## src/rtl/regfile_sb.sv

```systemverilog
// Purpose: parametrised register file (NREAD comb read ports, 1 sync write port, optional bypass, zero reg) with per-register busy scoreboard.
// Latency: reads are combinational (0 cycles); writes and scoreboard updates take effect at the next posedge clk.
// Backpressure: none; the issue stage consumes rd_busy/busy_vec and stalls itself on RAW hazards.
//
// Ports:
//   clk, rst_n        clock, asynchronous active-low reset
//   wr_en/addr/data   writeback write port; also clears the destination's busy bit
//   rd_addr, rd_data  packed read ports, port i at [i*AW +: AW] / [i*XLEN +: XLEN]
//   rd_busy           per read port: addressed register still has an unresolved producer
//   sb_set, sb_addr   issue marks a destination register as pending
//   flush             clears every busy bit
//   busy_vec          registered scoreboard, pend_cnt = popcount(busy_vec)
module regfile_sb #(
  parameter int XLEN     = 32,
  parameter int NREGS    = 32,
  parameter int NREAD    = 2,
  parameter int BYPASS   = 1,
  parameter int ZERO_REG = 1,
  localparam int AW      = $clog2(NREGS)
) (
  input  logic                  clk,
  input  logic                  rst_n,
  input  logic                  wr_en,
  input  logic [AW-1:0]         wr_addr,
  input  logic [XLEN-1:0]       wr_data,
  input  logic [NREAD*AW-1:0]   rd_addr,
  output logic [NREAD*XLEN-1:0] rd_data,
  output logic [NREAD-1:0]      rd_busy,
  input  logic                  sb_set,
  input  logic [AW-1:0]         sb_addr,
  input  logic                  flush,
  output logic [NREGS-1:0]      busy_vec,
  output logic [AW:0]           pend_cnt
);

  localparam bit ZR = (ZERO_REG != 0);
  localparam bit BP = (BYPASS != 0);

  logic [XLEN-1:0] regs_q [NREGS];
  logic [XLEN-1:0] regs_d [NREGS];
  logic [NREGS-1:0] busy_q;
  logic [NREGS-1:0] busy_d;
  logic [AW-1:0]    rd_addr_a [NREAD];

  logic wr_ok;
  assign wr_ok = wr_en && !(ZR && (wr_addr == '0));

  // Register data next state: writes to the hardwired zero register are dropped.
  always_comb begin
    regs_d = regs_q;
    if (wr_ok) begin
      regs_d[wr_addr] = wr_data;
    end
  end

  // Scoreboard next state. Priority: flush, then issue set, then writeback clear.
  // Set beats clear so that a newer producer issued in the same cycle an older
  // one retires to the same register keeps the register busy (WAW).
  always_comb begin
    busy_d = busy_q;
    for (int r = 0; r < NREGS; r++) begin
      if (flush) begin
        busy_d[r] = 1'b0;
      end else if (sb_set && (sb_addr == AW'(r)) && !(ZR && (r == 0))) begin
        busy_d[r] = 1'b1;
      end else if (wr_en && (wr_addr == AW'(r))) begin
        busy_d[r] = 1'b0;
      end
    end
  end

  always_ff @(posedge clk or negedge rst_n) begin
    if (!rst_n) begin
      for (int r = 0; r < NREGS; r++) begin
        regs_q[r] <= '0;
      end
      busy_q <= '0;
    end else begin
      for (int r = 0; r < NREGS; r++) begin
        regs_q[r] <= regs_d[r];
      end
      busy_q <= busy_d;
    end
  end

  // Read ports. A same-cycle write to the addressed register is forwarded
  // (when bypass is enabled) and also resolves its busy bit for this read.
  always_comb begin
    rd_data = '0;
    rd_busy = '0;
    for (int i = 0; i < NREAD; i++) begin
      rd_addr_a[i] = rd_addr[i*AW +: AW];
      if (ZR && (rd_addr_a[i] == '0)) begin
        rd_data[i*XLEN +: XLEN] = '0;
        rd_busy[i]              = 1'b0;
      end else if (BP && wr_en && (wr_addr == rd_addr_a[i])) begin
        rd_data[i*XLEN +: XLEN] = wr_data;
        rd_busy[i]              = 1'b0;
      end else begin
        rd_data[i*XLEN +: XLEN] = regs_q[rd_addr_a[i]];
        rd_busy[i]              = busy_q[rd_addr_a[i]];
      end
    end
  end

  assign busy_vec = busy_q;

  // Population count of the registered scoreboard.
  always_comb begin
    pend_cnt = '0;
    for (int r = 0; r < NREGS; r++) begin
      pend_cnt = pend_cnt + {{AW{1'b0}}, busy_q[r]};
    end
  end

endmodule

```

## config.mk

```make
export PLATFORM = ihp-sg13g2
export DESIGN_NAME = regfile_sb
export DESIGN_NICKNAME = d
export VERILOG_FILES = /design/src/rtl/regfile_sb.sv
export SDC_FILE = /design/constraint.sdc
export NUM_CORES = 2
export LEC_CHECK = 0
export CAP_MARGIN = 20
export CORE_MARGIN = 20
export CORE_UTILIZATION = 55
export DETAILED_ROUTE_END_ITERATION = 8
export DONT_BUFFER_PORTS = 1
export HOLD_SLACK_MARGIN = 0.15
export MAX_ROUTING_LAYER = Metal4
export PLACE_DENSITY = 0.75
export SYNTH_ARGS = -nofsm -noshare
export SYNTH_HDL_FRONTEND = slang
export SYNTH_SLANG_ARGS = --single-unit
export TNS_END_PERCENT = 30
```

## constraint.sdc

```tcl
create_clock -name clk -period 2.5 [get_ports clk]
set_input_delay 0.25 -clock clk [delete_from_list [all_inputs] [get_ports clk]]
set_output_delay 0.25 -clock clk [all_outputs]
set_load 0.05 [all_outputs]
```

=== Yosys cells after proc, flatten, opt, wreduce, memory -nomap -nowiden ===
Cells that the tools add are included.

* Bits of input ports: 57
* Output and inout port bits: 104
* Flip-flop bits (word level): 1056
* Logic and storage cells: 387

* Order comparisons: 6
* Bitwise operators: 3
* Eq/ne operators: 64
* Muxes and demuxes: 116
* Add/subtract/negate cells: 31
* Reduce and logical (&&, ||, !) cells: 103

{| class="wikitable"
|+ Operator list
! cell !! number
|-
| $bwmux W1024 || 1
|-
| $bmux W32 S5 || 2
|-
| $mux W32 || 9
|-
| $demux W32 S5 || 1
|-
| $eq A5 B5 Y1 const B || 32
|-
| $add A6 B1 Y6 || 26
|-
| $mux W1 || 101
|-
| $reduce_bool A3 Y1 || 31
|-
| $eq A5 B4 Y1 const B || 16
|-
| $logic_and A1 B1 Y1 || 67
|-
| $eq A5 B3 Y1 const B || 8
|-
| $eq A5 B2 Y1 const B || 4
|-
| $ge A6 B6 Y1 const B || 3
|-
| $not A5 Y6 || 3
|-
| $logic_not A5 Y1 || 3
|-
| $lt A5 B6 Y1 const B || 2
|-
| $bmux W1 S5 || 2
|-
| $eq A5 B1 Y1 const B || 2
|-
| $eq A5 B5 Y1 || 2
|-
| $add A5 B1 Y6 || 1
|-
| $lt A6 B1 Y1 const B || 1
|-
| $add A4 B1 Y5 || 1
|-
| $add A3 B1 Y4 || 1
|-
| $add A2 B1 Y3 || 1
|-
| 3 further kinds || 3
|}

=== Logic depth before layout (Yosys ltp) ===
* Word-level depth: 31
* Gate-level depth with buffers: 18
* Mapped depth without buffers: 13

=== Worst setup path after synthesis ===
No wires, ideal clock.

* Path type: register to output
* From: register busy_q[28] (netlist: busy_vec[28])
* To: output port pend_cnt[4]
* Path slack: -294 ps
* Buffers on the path: 3
* Data required time: 2250 ps
* Stages on the path, launching flop included: 17
* Data arrival time: 2544 ps
* Path through: dfrbpq_1 > buf_4 > xnor2_1 > buf_8 > mux2_1 > a22oi_1 > and4_1 > buf_2 > mux2_1 > a22oi_1 > xor2_1 > xnor2_1 > xor2_1 > a21oi_2 > a21oi_2 > o21ai_1 > a22oi_1

* Word-level cells in the longest chain between the ends: 4

{| class="wikitable"
|+ Ends and longest elaborated chain
! what !! line !! text
|-
| start: declaration || 41 || <nowiki>logic [NREGS-1:0] busy_q;</nowiki>
|-
| start signal: assignment || 82 || <nowiki>busy_q <= busy_d;</nowiki>
|-
| $add A6 B1 Y6 (4 in a row) || 112 || <nowiki>pend_cnt = pend_cnt + {{AW{1'b0}}, busy_q[r]};</nowiki>
|-
| end: declaration || 33 || <nowiki>output logic [AW:0] pend_cnt</nowiki>
|}

No other way between the ends.

=== Worst setup path in the final report ===
* From: register busy_q[12] (netlist: busy_vec[12])
* To: output port pend_cnt[4]

* Word-level cells in the longest chain between the ends: 20

{| class="wikitable"
|+ Ends and longest elaborated chain
! what !! line
|-
| $add A6 B1 Y6 (20 in a row) || 112
|}

No other way between the ends.

==> metrics <==
grt total ovfl=0; Syn Inst Count=4314; Clk network pwr share=a little under a third; Synth Area per Inst=roughly 24 um2; initial antenna violation count=6; DIE AREA=roughly 0.23 mm2; Root Driver=buf_16; number of global-route vias before repair=roughly 40000; commonest non-fill, non-tap cell in the layout=mux2_1; Clock Latency Late Sink=slightly above 400 ps; Initial Utilization=55.7%; FP Rows=around 110; Crit Path Max Fanout=6; vias per cell=8.30; Crit. End Element=output port; wire length on Metal3=112000 um; final core utilization=62.3%; First-pass DRT Iterations=5; sequential fraction of the synthesis area=between 40% and 50%; CTS H-tree depth=5; largest net degree at the start of global routing=270; Most common cell on crit path=xnor2_1; via count=39300; Setup TNS=-1560 ps; Detailed Route Iter0 Violations=2522; clock tree buffer depth=4; share of cells above drive strength 1=10.8%; minimum clock period=between 2000 and 3000 ps; WL/cell=approximately 51 um; Reg clk slew, reported paths=20 ps; Netlist Area Pre-Place=around 0.10 mm2; Worst EP required=2250 ps; max frequency=338 MHz; failing checks=fanout limit, setup timing; Slew HR=59.4%; Core Region=around 0.19 mm2; maximum vdd drop=slightly below 10 mV; #FFs+latches synth=1023; # port buffers=0; Area Overhead vs Synth=11.8%; nets=4787; Tightest Pin Transition=1020 ps; number of distinct library cells after synthesis=33; Slowest-stage cell, CP=dfrbpq_2; P per Cell Area=429 mW/mm2; P_int=between 0.04 and 0.05 W; status=finished, violations left; Final WS setup=-455 ps; most frequent cells in the layout=mux2_1 (1070), dfrbpq_1 (1006), mux4_1 (544), buf_1 (532), nor2_1 (208); final setup violation count=4; DPL Wire Length=147000 um; TritonCTS buffer count=177; startpoint types=register; Psw=0.00934 W; P_leak=5450 nW; wire length on Metal4=10400 um; CTS tree=built; Final Slew Violations=0; ys flop type=dfrbpq_1; switching part of the total=18.6%; Die X=476 um; Final ANT Viol Nets=0; # DRC=0; WS Path Type=register to output port; synth warn=1; critical-path cell list=xnor2_1, xnor2_1, buf_2, buf_2, xnor2_1, xnor2_1, xnor2_1, nor3_1, nor4_1, and4_1, xor2_1, a21oi_2, nor2_2, o21ai_1, a22oi_1, buf_8; Routability Congestion=0.602; Final Cycle Share=118%; Hold Crit Class=primary input to asynchronous set/reset pin; CP peak stage delay=210 ps; Arrival @ worst endpoint=2710 ps; GRT Util Overall=17.9%; RSZ-0062 raised after global routing=true; first-pass GRT wire length=between 300000 and 400000 um; Die Y-Extent=476 um; Tap Cells=0; Max-Cap Viols=0; worst slack, placed=-94.6 ps; Flop pwr share=55.4%; hold_ws=~250 ps; clk_skew=0 ps; Post-Route WL=243000 um; Sink Count=slightly above 1000; final hold violation count=0; I/O Pins=between 150 and 200; max-fanout violation count=1; Logic pwr share=approximately 14%; wl on Metal2=120000 um
==> Yosys cell counts (all sizes together) (23+ instances only) <==
library cell / instances / area share [%]
a21oi: 219 / 1.9
nor2: 250 / 1.7
nor3: 30 / 0.26
nand3: 23 / 0.20
dfrbpq: 1023 / 48
a22oi: 86 / 0.89
buf: 565 / 4.0
nand2: 43 / 0.30
xnor2: 45 / 0.62
and2: 53 / 0.46
o21ai: 70 / 0.61
mux2: 1070 / 19
nor2b: 69 / 0.60
mux4: 544 / 20
inv: 60 / 0.31
nand2b: 61 / 0.53
==> final timing paths <==
path                         startpoint      endpoint  slack, ps  cells after the start
max                        busy_vec[12]   pend_cnt[4]       -460                     16
min                               rst_n   regs_q[684]        250                      2
max reg2reg                busy_vec[20]  busy_vec[20]       1350                      5
min reg2reg                 regs_q[105]   regs_q[105]        330                      1
max in group asynchronous         rst_n   regs_q[619]       1240                      6
min in group clk             wr_addr[3]   regs_q[570]        270                      4
==> state kept, by name, summed over array words and instances (netlist names) <==
name	flops
busy_vec	31
regs_q	992
==> routing by layer <==
| metal | up-vias | global-route usage, % | share of wire (%) |
|---|---|---|---|
| Metal1 | 18300 | - | - |
| Metal2 | 19700 | 30.8 | 49 |
| Metal3 | 1283 | 21.5 | 46 |
| Metal4 | 0 | 0.585 | 4.3 |
| Metal5 | - | - | 0 |
==> per-stage QoR <==
stage          total power (W)  cell area [um2]  cells
3_3_place_gp            0.0342           106000   4304
3_5_place_dp            0.0343           106000   4304
5_1_grt                 0.0516           117000   4735
4_1_cts                 0.0499           115000   4542
6_report                0.0502           117000   4735
2_1_floorplan           0.0326           105000   4315
==> power groups by stage <==
stage	Clock (W)	Sequential [W]	Combinational, W
after floorplan	0	0.0273	0.00532
after global placement	0	0.0278	0.00638
after detailed placement	0	0.0279	0.00645
after CTS	0.0154	0.0277	0.00672
after global routing	0.0160	0.0280	0.00754
final	0.0155	0.0278	0.00688
==> layout make-up <==
class | count | area, um2
repair buffers | 801 | 8030
multi-input cells | 2665 | 50400
fillers | 8120 | 70800
inverters | 60 | 327
clock inverters | 1 | 5.44
flip-flops and latches | 1023 | 50100
tie cells | 2 | 14.5
diodes | 6 | 32.7
clock buffers | 177 | 8030
==> critical path: cells and delay by family (launching register included) <==
| kind | cells | cell delay (ps) |
|---|---|---|
| AND/OR/NAND/NOR | 4 | 540 |
| AO/OA/AOI/OAI | 3 | 330 |
| XOR/XNOR | 6 | 890 |
| buffers and inverters | 3 | 340 |
| flip-flops | 1 | 210 |
==> cells by family (layout without fill, tap and decap cells) <==
| family | Yosys count | count (layout) | synth area share (%) |
|---|---|---|---|
| AO/OA/AOI/OAI | 400 | 400 | 3.76 |
| XOR/XNOR | 65 | 65 | 0.902 |
| buffers and inverters | 625 | 1039 | 4.34 |
| flip-flops | 1023 | 1023 | 47.9 |
| multiplexers | 1614 | 1614 | 38.4 |
| other | 1 | 8 | 0.00694 |
| AND/OR/NAND/NOR | 586 | 586 | 4.71 |
==> repair_timing <==
action / 4_1_cts / 5_1_grt
pin swaps: 15 / 38
endpoints found under the setup margin: 12 / 67
hold endpoints to repair: 1034 / 0
hold buffers: 52 / 0
setup buffers: 8 / 4
gates resized for setup: 5 / 125
Power figures use the tool's default switching activity.
